==> config.mk <==
export PLATFORM = asap7
export DESIGN_NAME = frame_buf_sched
export DESIGN_NICKNAME = d
export VERILOG_FILES = /design/src/rtl/frame_buf_sched.sv
export SDC_FILE = /design/constraint.sdc
export NUM_CORES = 1
export LEC_CHECK = 0
export BUFFER_PORTS_ARGS = -buffer_cell BUFx2_ASAP7_75t_R
export CORE_MARGIN = 1
export CORE_UTILIZATION = 50
export CORNER = TC
export CTS_CLUSTER_DIAMETER = 15
export CTS_CLUSTER_SIZE = 24
export DETAILED_ROUTE_END_ITERATION = 8
export PLACE_DENSITY = 0.74
export SETUP_SLACK_MARGIN = 15.0
export SLEW_MARGIN = 20
export SYNTH_ARGS = -nofsm -noshare
export SYNTH_HDL_FRONTEND = slang
export SYNTH_SLANG_ARGS = --single-unit
==> constraint.sdc <==
# times in ps, capacitances in fF
create_clock -name GCK -period 522 [get_ports GCK]
set_input_delay 156.6 -clock GCK [delete_from_list [all_inputs] [get_ports GCK]]
set_output_delay 156.6 -clock GCK [all_outputs]
set_load 1 [all_outputs]
==> src/rtl/frame_buf_sched.sv <==
// Triple-buffer frame scheduler: rotates writer/ready/display slots and
// sequences one or two display passes per frame on Vsync.
module frame_buf_sched #(
  parameter int CNT_W = 8
) (
  input  logic             GCK,
  input  logic             rst_n,
  input  logic             Vsync,
  input  logic             mode,
  input  logic             wr_done,
  input  logic             disp_done,
  output logic [1:0]       wr_slot,
  output logic [1:0]       rd_slot,
  output logic             rd_valid,
  output logic             rd_pass,
  output logic             frame_start,
  output logic             busy,
  output logic [CNT_W-1:0] drop_cnt,
  output logic [CNT_W-1:0] repeat_cnt,
  output logic [CNT_W-1:0] miss_cnt
);

  typedef enum logic [1:0] {
    IDLE  = 2'd0,
    PASS0 = 2'd1,
    PASS1 = 2'd2
  } state_e;

  state_e           state_q, state_d;
  logic [1:0]       wr_slot_q, wr_slot_d;
  logic [1:0]       rdy_slot_q, rdy_slot_d;
  logic [1:0]       rd_slot_q, rd_slot_d;
  logic             rdy_valid_q, rdy_valid_d;
  logic             rd_valid_q, rd_valid_d;
  logic             mode_lat_q, mode_lat_d;
  logic             frame_start_q, frame_start_d;
  logic [CNT_W-1:0] drop_cnt_q, drop_cnt_d;
  logic [CNT_W-1:0] repeat_cnt_q, repeat_cnt_d;
  logic [CNT_W-1:0] miss_cnt_q, miss_cnt_d;

  logic accept, take, rpt, miss, pass_done, drop;

  function automatic logic [CNT_W-1:0] sat_inc(input logic [CNT_W-1:0] v);
    logic [CNT_W-1:0] one;
    one = {{(CNT_W-1){1'b0}}, 1'b1};
    return (v == {CNT_W{1'b1}}) ? v : v + one;
  endfunction

  always_comb begin
    accept    = (state_q == IDLE) && Vsync;
    take      = accept && rdy_valid_q;
    rpt       = accept && !rdy_valid_q && rd_valid_q;
    miss      = Vsync && (state_q != IDLE);
    // A done pulse coinciding with frame_start belongs to no pass yet.
    pass_done = disp_done && !frame_start_q;
  end

  // Slot permutation and validity flags.
  always_comb begin
    wr_slot_d   = wr_slot_q;
    rdy_slot_d  = rdy_slot_q;
    rd_slot_d   = rd_slot_q;
    rdy_valid_d = rdy_valid_q;
    rd_valid_d  = rd_valid_q;
    drop        = 1'b0;
    if (take && wr_done) begin
      // Ready frame goes to display, freshly written frame becomes ready.
      rd_slot_d  = rdy_slot_q;
      rdy_slot_d = wr_slot_q;
      wr_slot_d  = rd_slot_q;
    end else if (take) begin
      rd_slot_d   = rdy_slot_q;
      rdy_slot_d  = rd_slot_q;
      rdy_valid_d = 1'b0;
    end else if (wr_done) begin
      wr_slot_d   = rdy_slot_q;
      rdy_slot_d  = wr_slot_q;
      rdy_valid_d = 1'b1;
      drop        = rdy_valid_q;
    end
    if (take) begin
      rd_valid_d = 1'b1;
    end
  end

  always_comb begin
    state_d       = state_q;
    mode_lat_d    = mode_lat_q;
    frame_start_d = 1'b0;
    case (state_q)
      IDLE: begin
        if (take || rpt) begin
          state_d       = PASS0;
          mode_lat_d    = mode;
          frame_start_d = 1'b1;
        end
      end
      PASS0: begin
        if (pass_done) begin
          if (mode_lat_q) begin
            state_d       = PASS1;
            frame_start_d = 1'b1;
          end else begin
            state_d = IDLE;
          end
        end
      end
      PASS1: begin
        if (pass_done) begin
          state_d = IDLE;
        end
      end
      default: state_d = IDLE;
    endcase
  end

  always_comb begin
    drop_cnt_d   = drop ? sat_inc(drop_cnt_q) : drop_cnt_q;
    repeat_cnt_d = rpt  ? sat_inc(repeat_cnt_q) : repeat_cnt_q;
    miss_cnt_d   = miss ? sat_inc(miss_cnt_q) : miss_cnt_q;
  end

  always_ff @(posedge GCK or negedge rst_n) begin
    if (!rst_n) begin
      state_q       <= IDLE;
      wr_slot_q     <= 2'd0;
      rdy_slot_q    <= 2'd1;
      rd_slot_q     <= 2'd2;
      rdy_valid_q   <= 1'b0;
      rd_valid_q    <= 1'b0;
      mode_lat_q    <= 1'b0;
      frame_start_q <= 1'b0;
      drop_cnt_q    <= '0;
      repeat_cnt_q  <= '0;
      miss_cnt_q    <= '0;
    end else begin
      state_q       <= state_d;
      wr_slot_q     <= wr_slot_d;
      rdy_slot_q    <= rdy_slot_d;
      rd_slot_q     <= rd_slot_d;
      rdy_valid_q   <= rdy_valid_d;
      rd_valid_q    <= rd_valid_d;
      mode_lat_q    <= mode_lat_d;
      frame_start_q <= frame_start_d;
      drop_cnt_q    <= drop_cnt_d;
      repeat_cnt_q  <= repeat_cnt_d;
      miss_cnt_q    <= miss_cnt_d;
    end
  end

  assign wr_slot     = wr_slot_q;
  assign rd_slot     = rd_slot_q;
  assign rd_valid    = rd_valid_q;
  assign rd_pass     = (state_q == PASS1);
  assign frame_start = frame_start_q;
  assign busy        = (state_q != IDLE);
  assign drop_cnt    = drop_cnt_q;
  assign repeat_cnt  = repeat_cnt_q;
  assign miss_cnt    = miss_cnt_q;

endmodule

==> results of run 1 <==
==> worst paths after layout <==
kind	startpoint	end	slack, ps	depth (start not counted)
worst max-delay path	state_q[0]$_DFFE_PN0P_	rd_pass	152	3
worst min-delay path	repeat_cnt[3]$_DFFE_PN0P_	repeat_cnt[3]$_DFFE_PN0P_	60	1
worst max register to register	miss_cnt[5]$_DFFE_PN0P_	miss_cnt[4]$_DFFE_PN0P_	247	4
worst min register to register	repeat_cnt[3]$_DFFE_PN0P_	repeat_cnt[3]$_DFFE_PN0P_	60	1
max in group asynchronous	rst_n	rd_slot[1]$_DFFE_PN1P_	319	1
min in group asynchronous	rst_n	repeat_cnt[4]$_DFFE_PN0P_	125	1
==> power groups by stage <==
stage | clock, mW | combinational (mW) | sequential, mW
finish | 0.0501 | 0.166 | 0.173
global route | 0.0530 | 0.176 | 0.177
CTS | 0.0507 | 0.168 | 0.174
detailed placement | 0 | 0.167 | 0.176
global placement | 0 | 0.166 | 0.176
floorplan | 0 | 0.125 | 0.169
==> cell type report <==
| cell class | count | area share (%) |
|---|---|---|
| Sequential cell | 36 | 42.2 |
| Multi-Input combinational cell | 99 | 32.6 |
| Timing Repair Buffer | 37 | 8.34 |
| Inverter | 36 | 4.87 |
| Tie cell | 36 | 4.87 |
| Tap cell | 52 | 4.69 |
| Clock buffer | 7 | 2.21 |
| Clock inverter | 1 | 0.225 |
==> sequential cells by signal, summed over array words and instances (netlist names) <==
signal and count:
drop_cnt 8, frame_start 1, miss_cnt 8, mode_lat_q 1, rd_slot 2, rd_valid 1, rdy_slot_q 2, rdy_valid_q 1
repeat_cnt 8, state_q 2, wr_slot 2
==> metrics by stage <==
step           utilization, %  worst slack [ps]  hold WS [ps]  cells
2_1_floorplan               -               183          56.6    211
3_3_place_gp             62.6               169          60.3    296
3_5_place_dp             62.6               166          60.8    296
4_1_cts                  64.1               150          58.9    304
5_1_grt                  64.1               142          61.8    304
6_report                 64.1               152          59.8    304
==> placed cells by master, fill, tap and decap left out, types with 5 or more instances in the layout <==
cell type    instances
BUFx2               42
INVx1               36
DFFASRHQNx1         36
TIEHIx1             36
NOR2x1              13
AO21x1              11
OR3x1               11
OA21x2               9
OR4x1                9
XNOR2x2              7
AOI21x1              6
NAND2x1              5
==> critical path: stages (launching register included) <==
cell and delay [ps]:
DFFASRHQNx1 85, INVx1 30, NOR2x1 20, BUFx2 25
==> routing by layer <==
metal,track usage (%),share of wire (%),vias up,wire length [um]
M2,13.5,38,969,156
M4,2.90,8.7,23,36
M5,2.53,4.1,0,17
M1,-,-,679,-
M7,0,0,-,0
M6,0,0,0,0
M3,12.2,49,95,203
==> logic make-up after synthesis <==
family,after synthesis,share of synthesized area (%)
AO/OA/AOI/OAI,30,11.8
AND/OR/NAND/NOR,58,21.5
XOR/XNOR,11,6.97
other,1,0.167
buffers and inverters,40,7.31
flip-flops,36,52.2
==> flow_summary.json, run 1 <==
{
  "fmax_ghz": 2.70,
  "via_count": 1766,
  "antenna_cells": 0,
  "synthDominantCellAreaShare_pct": 52.2,
  "hpwl_um": 327,
  "grt_first_pass_wirelength_um": 703,
  "first_global_vias": 1636,
  "critical_path_class": "flop to primary output",
  "tightest_slew_ps": 159,
  "leakage_nw": 19.8,
  "cts_max_level": 2,
  "wirelength_um": 414,
  "final_cell_area_um2": 32.3,
  "viasPerCell": 5.81,
  "start_kind": "flop",
  "p_comb_share_pct": 42.7,
  "first_iter_violations": 26,
  "cts_tree": "built",
  "crit_arrival_ps": 213,
  "clockBufferDepth": 2,
  "timing.final.hold_violations": 0,
  "worstPathRequired_ps": 365,
  "clock_latency_ps": 53,
  "rows": 26,
  "intPower_mw": 0.243,
  "tns_ps": 0,
  "io_buffers": 37,
  "fillers": 301,
  "syn2layout_area_growth_pct": 23.7,
  "status": "completed",
  "p_sw_mw": 0.146,
  "worst_clock_skew_ps": 5.53,
  "seq_power_share_pct": 44.5,
  "p_total_mw": 0.390,
  "finalWeightedCongestion": 0.516,
  "nets": 257,
  "yosys.area.top_type": "DFFASRHQNx1",
  "multi_input_area_um2": 10.5,
  "relSlewSlack_pct": 50.4,
  "pwr-share-clk_pct": 12.9,
  "synthTopCellsByArea": "DFFASRHQNx1, INVx1, NOR2x1",
  "ys.flop_type": "DFFASRHQNx1",
  "cp_max_fo": 4,
  "grt_max_degree": 37,
  "clk_pin_slew_ps": 35,
  "layout.area.seq_um2": 13.6,
  "die_w_um": 9.23,
  "yosysWarnings": 1,
  "io_pins": 38,
  "cts-root-buf": "BUFx2",
  "hold_class": "flop to flop",
  "switching_share_pct": 37.6,
  "die-area_um2": 85.2,
  "synth_area_per_cell_um2": 0.149,
  "maxCapViolCount": 0,
  "cts_buffers": 5,
  "hold_buffers": 0,
  "grt_use_total_pct": 6.34,
  "syn_area_um2": 26.1,
  "slew_viol_final": 0,
  "rsz0062_at_grt": "no",
  "cts_resized": 0,
  "setup_viol": 0,
  "period_share_pct": 70.8,
  "synth.distinct_cells": 26,
  "synth_cells": 176,
  "min_period_ps": 370,
  "core_area_um2": 50.4,
  "p_per_area_nw_per_um2": 12100,
  "wire_per_inst_um": 1.36,
  "die_y_um": 9.23,
  "cp-end-kind": "primary output",
  "synth-seq-cells": 36,
  "floorplan.initialDensity_pct": 51.9,
  "drcViolationCount": 0,
  "synthArstFlopShare_pct": 100,
  "post-cts-setup-buffers": 0,
  "ir_worst_vdd_mv": 2.39,
  "drt.antenna.violating_nets": 0,
  "synth-seq-area-share_pct": 52.2,
  "synth_common_cells": "DFFASRHQNx1, INVx1, NOR2x1",
  "postPlaceCellArea_um2": 31.6,
  "clock-sinks": 36,
  "gr-total-overflow": 0,
  "detail_route.first_pass.iterations": 2,
  "drive_gt1_share_pct": 27.0
}
(Power assumes the default switching activity.)
==> inputs of run 2 (changes only) <==
==> constraint.sdc (replaced) <==
# times in ps, capacitances in fF
create_clock -name GCK -period 350 [get_ports GCK]
set_input_delay 105 -clock GCK [delete_from_list [all_inputs] [get_ports GCK]]
set_output_delay 105 -clock GCK [all_outputs]
set_load 1 [all_outputs]
==> flow_summary.json, run 2 (synthesis gave the netlist of run 1 again) <==
{
  "relSlewSlack_pct": 67.6,
  "cts_max_level": 2,
  "worst_clock_skew_ps": 4.79,
  "viasPerCell": 5.71,
  "grt_use_total_pct": 6.33,
  "crit_arrival_ps": 212,
  "min_period_ps": 317,
  "die_y_um": 9.23,
  "start_kind": "flop",
  "clock_latency_ps": 52,
  "reg2reg_depth": 4,
  "timing.final.hold_violations": 0,
  "antenna_cells": 0,
  "wirelength_um": 416,
  "worstPathRequired_ps": 245,
  "cts_tree": "built",
  "cp_slowest_cell": "DFFASRHQNx1",
  "crit_path_start": "state_q[0]$_DFFE_PN0P_",
  "die-area_um2": 85.2,
  "cts_buffers": 5,
  "final_cell_area_um2": 32.4,
  "grt_first_pass_wirelength_um": 699,
  "post-place-cells": 297,
  "core_area_um2": 50.4,
  "nets": 258,
  "maxCapViolCount": 0,
  "drt.antenna.violating_nets": 0,
  "p_per_area_nw_per_um2": 17900,
  "cts-root-buf": "BUFx2",
  "clockBufferDepth": 2,
  "io_buffers": 37,
  "floorplan.initialDensity_pct": 51.9,
  "drive_gt1_share_pct": 27.3,
  "final_cells": 305,
  "crit_end": "rd_pass",
  "syn2layout_area_growth_pct": 23.8,
  "first_global_vias": 1647,
  "via_count": 1742,
  "grt_max_degree": 24,
  "hold_class": "flop to flop",
  "gr-total-overflow": 0,
  "die_w_um": 9.23,
  "first_iter_violations": 5,
  "clk_pin_slew_ps": 36,
  "tns_ps": 0,
  "detail_route.first_pass.iterations": 3,
  "rows": 26,
  "final_cell_mix": "BUFx2, INVx1, DFFASRHQNx1, TIEHIx1, NOR2x1",
  "critical_path_class": "flop to primary output",
  "cp-end-kind": "primary output",
  "clock-sinks": 36,
  "tightest_slew_ps": 104,
  "r2r-start": "miss_cnt[3]$_DFFE_PN0P_",
  "postPlaceCellArea_um2": 31.6,
  "status": "completed",
  "holdCritStartpoint": "repeat_cnt[7]$_DFFE_PN0P_",
  "drcViolationCount": 0,
  "finalWeightedCongestion": 0.531,
  "reg2reg_slack_ps": 76,
  "r2r_end": "miss_cnt[4]$_DFFE_PN0P_",
  "cp_cell_sequence": "INVx1 -> NOR2x1 -> BUFx2",
  "cp_max_fo": 4,
  "critPathMaxStageDelay_ps": 86,
  "leakage_nw": 19.8,
  "ir_worst_vdd_mv": 3.27,
  "slew_viol_final": 0,
  "cts_resized": 0,
  "wire_per_inst_um": 1.36,
  "hpwl_um": 336,
  "fillers": 290,
  "setup_viol": 0,
  "final_common_cell": "BUFx2",
  "hold_buffers": 0,
  "period_share_pct": 90.7,
  "post-cts-setup-buffers": 0,
  "rsz0062_at_grt": "no",
  "io_pins": 38,
  "fmax_ghz": 3.15
}
## run 2: worst max-delay path, delay by kind of cell (launching register included)
family	cells	cell delay, ps
DFF	1	86
and+or+nand+nor	1	19
buffers and inverters	2	54
## run 2: per-stage QoR
stage	util (%)	hold slack (ps)	power [mW]	setup WS (ps)
5_1_grt	64.2	60.4	0.602	21.9
4_1_cts	64.2	59.1	0.582	30.4
2_1_floorplan	-	56.6	0.439	62.6
3_3_place_gp	62.8	59.5	0.510	48.7
3_5_place_dp	62.8	60.9	0.513	47.5
6_report	64.2	58.7	0.578	32.7
## run 2: layout make-up
| type | instances | area, um^2 | share of cell area [%] |
|---|---|---|---|
| Timing Repair Buffer | 38 | 2.78 | 8.60 |
| Clock buffer | 6 | 0.569 | 1.76 |
| Tap cell | 52 | 1.52 | 4.68 |
| Tie cell | 36 | 1.57 | 4.86 |
| Clock inverter | 2 | 0.160 | 0.495 |
| Multi-Input combinational cell | 99 | 10.5 | 32.6 |
| Inverter | 36 | 1.57 | 4.86 |
| Sequential cell | 36 | 13.6 | 42.2 |
## run 2: worst min-delay path by stage
stage | cells after the start | endpoint
final | 1 | repeat_cnt[7]$_DFFE_PN0P_
after global routing | 1 | miss_cnt[4]$_DFFE_PN0P_
after CTS | 1 | repeat_cnt[7]$_DFFE_PN0P_
after detailed placement | 1 | repeat_cnt[7]$_DFFE_PN0P_
after global placement | 1 | repeat_cnt[7]$_DFFE_PN0P_
after floorplan | 1 | repeat_cnt[7]$_DFFE_PN0P_
## run 2: per-layer routing
layer,global-route usage [%],vias to the layer above,wire length [um]
M1,-,681,-
M2,13.6,934,154
M6,0,0,0
M3,12.4,103,207
M5,2.38,0,15
M7,0,-,0
M4,2.71,24,40
## run 2: where the power goes
part	switching (mW)	internal, mW	total (mW)	leakage [nW]
sequential	0.0607	0.198	0.259	6.50
clock	0.0424	0.0291	0.0714	0.827
combinational	0.118	0.130	0.248	12.5
==> inputs of run 3 (changes only) <==
--- a/config.mk
+++ b/config.mk
@@ -12,6 +12,7 @@
 export CTS_CLUSTER_DIAMETER = 15
 export CTS_CLUSTER_SIZE = 24
 export DETAILED_ROUTE_END_ITERATION = 8
+export MAX_ROUTING_LAYER = M5
 export PLACE_DENSITY = 0.74
 export SETUP_SLACK_MARGIN = 15.0
 export SLEW_MARGIN = 20
==> flow_summary.json, run 3 (synthesis gave the netlist of run 1 again) <==
{
  "wire_per_inst_um": 1.40,
  "cp_cell_sequence": "INVx1 -> NOR2x1 -> BUFx2",
  "clockBufferDepth": 2,
  "clock-sinks": 36,
  "p_per_area_nw_per_um2": 17900,
  "min_period_ps": 317,
  "drcViolationCount": 0,
  "setup_viol": 0,
  "cts-root-buf": "BUFx2",
  "io_pins": 38,
  "antenna_cells": 0,
  "fillers": 295,
  "cts_max_level": 2,
  "final_common_cell": "BUFx2",
  "drive_gt1_share_pct": 27.3,
  "rows": 26,
  "core_area_um2": 50.4,
  "timing.final.hold_violations": 0,
  "viasPerCell": 5.65,
  "cp_slowest_cell": "DFFASRHQNx1",
  "p_total_mw": 0.578,
  "multi_input_area_um2": 10.5,
  "die_y_um": 9.23,
  "wirelength_um": 428,
  "die-area_um2": 85.2,
  "cp-end-kind": "primary output",
  "layout.area.seq_um2": 13.6,
  "worst_clock_skew_ps": 5.04,
  "critPathMaxStageDelay_ps": 85,
  "start_kind": "flop",
  "first_global_vias": 1690,
  "worstPathRequired_ps": 245,
  "cts_resized": 0,
  "switching_share_pct": 37.9,
  "fmax_ghz": 3.16,
  "crit_arrival_ps": 212,
  "grt_first_pass_wirelength_um": 722,
  "via_count": 1723,
  "syn2layout_area_growth_pct": 23.8,
  "pwr-share-clk_pct": 12.2,
  "tns_ps": 0,
  "final_cells": 305,
  "finalWeightedCongestion": 0.585,
  "intPower_mw": 0.359,
  "seq_power_share_pct": 44.9,
  "maxCapViolCount": 0,
  "rsz0062_at_grt": "no",
  "io_buffers": 37,
  "relSlewSlack_pct": 69.0,
  "p_sw_mw": 0.219,
  "detail_route.first_pass.iterations": 2,
  "nets": 258,
  "critical_path_class": "flop to primary output",
  "slew_viol_final": 0,
  "status": "completed",
  "grt_max_degree": 23,
  "hold_class": "flop to flop",
  "post-place-cells": 297,
  "drt.antenna.violating_nets": 0,
  "hpwl_um": 342,
  "leakage_nw": 19.8,
  "final_cell_mix": "BUFx2, INVx1, DFFASRHQNx1, TIEHIx1, NOR2x1",
  "post-cts-setup-buffers": 0,
  "clk_pin_slew_ps": 34,
  "p_comb_share_pct": 42.8,
  "hold_buffers": 0,
  "ir_worst_vdd_mv": 3.00,
  "first_iter_violations": 43,
  "floorplan.initialDensity_pct": 51.9,
  "period_share_pct": 90.5,
  "cts_buffers": 5,
  "cp_max_fo": 4,
  "gr-total-overflow": 0,
  "die_w_um": 9.23,
  "clock_latency_ps": 52,
  "cts_tree": "built",
  "tightest_slew_ps": 99.1,
  "grt_use_total_pct": 8.53
}
## run 3: changes by cell type in the layout (fill, tap and decap cells not counted), sizes merged
cell,delta
INV,-1
BUF,+1
## run 3: final cells by class
class                   instances  area share (%)
repair buffers                 38            8.61
inverters                      36            4.87
multi-input cells              99            32.6
tie cells                      36            4.87
clock inverters                 1           0.225
clock buffers                   7            1.98
flip-flops and latches         36            42.2
well taps                      52            4.69
## run 3: stage by stage
stage,utilization [%],area (um^2),hold slack (ps),setup slack (ps)
2_1_floorplan,-,27.7,56.6,62.6
3_3_place_gp,62.8,31.6,59.6,48.8
3_5_place_dp,62.8,31.6,60.8,46.5
4_1_cts,64.2,32.4,58.9,30.8
5_1_grt,64.2,32.4,61.1,23.2
6_report,64.2,32.4,58.4,33.4
## run 3: worst max-delay path, delay by kind of cell, from the launching register on
kind / cells / cell delay [ps]
DFF: 1 / 85
buffers and inverters: 2 / 54
and+or+nand+nor: 1 / 20
## run 3: power groups by stage
stage	combinational (mW)	sequential (mW)	clock [mW]
6_report	0.247	0.259	0.0707
5_1_grt	0.262	0.265	0.0737
4_1_cts	0.250	0.260	0.0711
3_5_place_dp	0.250	0.264	0
3_3_place_gp	0.247	0.263	0
2_1_floorplan	0.186	0.253	0
## run 3: per-layer routing
| metal | GRT usage [%] | vias up | wire length (um) |
|---|---|---|---|
| M1 | - | 680 | - |
| M3 | 12.6 | 92 | 207 |
| M2 | 15.0 | 926 | 170 |
| M5 | 2.73 | 0 | 18 |
| M6 | - | 0 | 0 |
| M4 | 1.90 | 25 | 31 |
| M7 | - | - | 0 |
## run 3: path summary, 6_finish.rpt
| check | startpoint | end | slack (ps) | cells past startpoint |
|---|---|---|---|---|
| hold reg to reg | repeat_cnt[7]$_DFFE_PN0P_ | repeat_cnt[7]$_DFFE_PN0P_ | 58 | 1 |
| min in group asynchronous | rst_n | rdy_valid_q$_DFFE_PN0P_ | 60 | 1 |
| setup reg to reg | miss_cnt[3]$_DFFE_PN0P_ | miss_cnt[4]$_DFFE_PN0P_ | 75 | 4 |
| hold / removal | repeat_cnt[7]$_DFFE_PN0P_ | repeat_cnt[7]$_DFFE_PN0P_ | 58 | 1 |
| max in group asynchronous | rst_n | drop_cnt[3]$_DFFE_PN0P_ | 213 | 2 |
| setup / recovery | state_q[0]$_DFFE_PN0P_ | rd_pass | 33 | 3 |
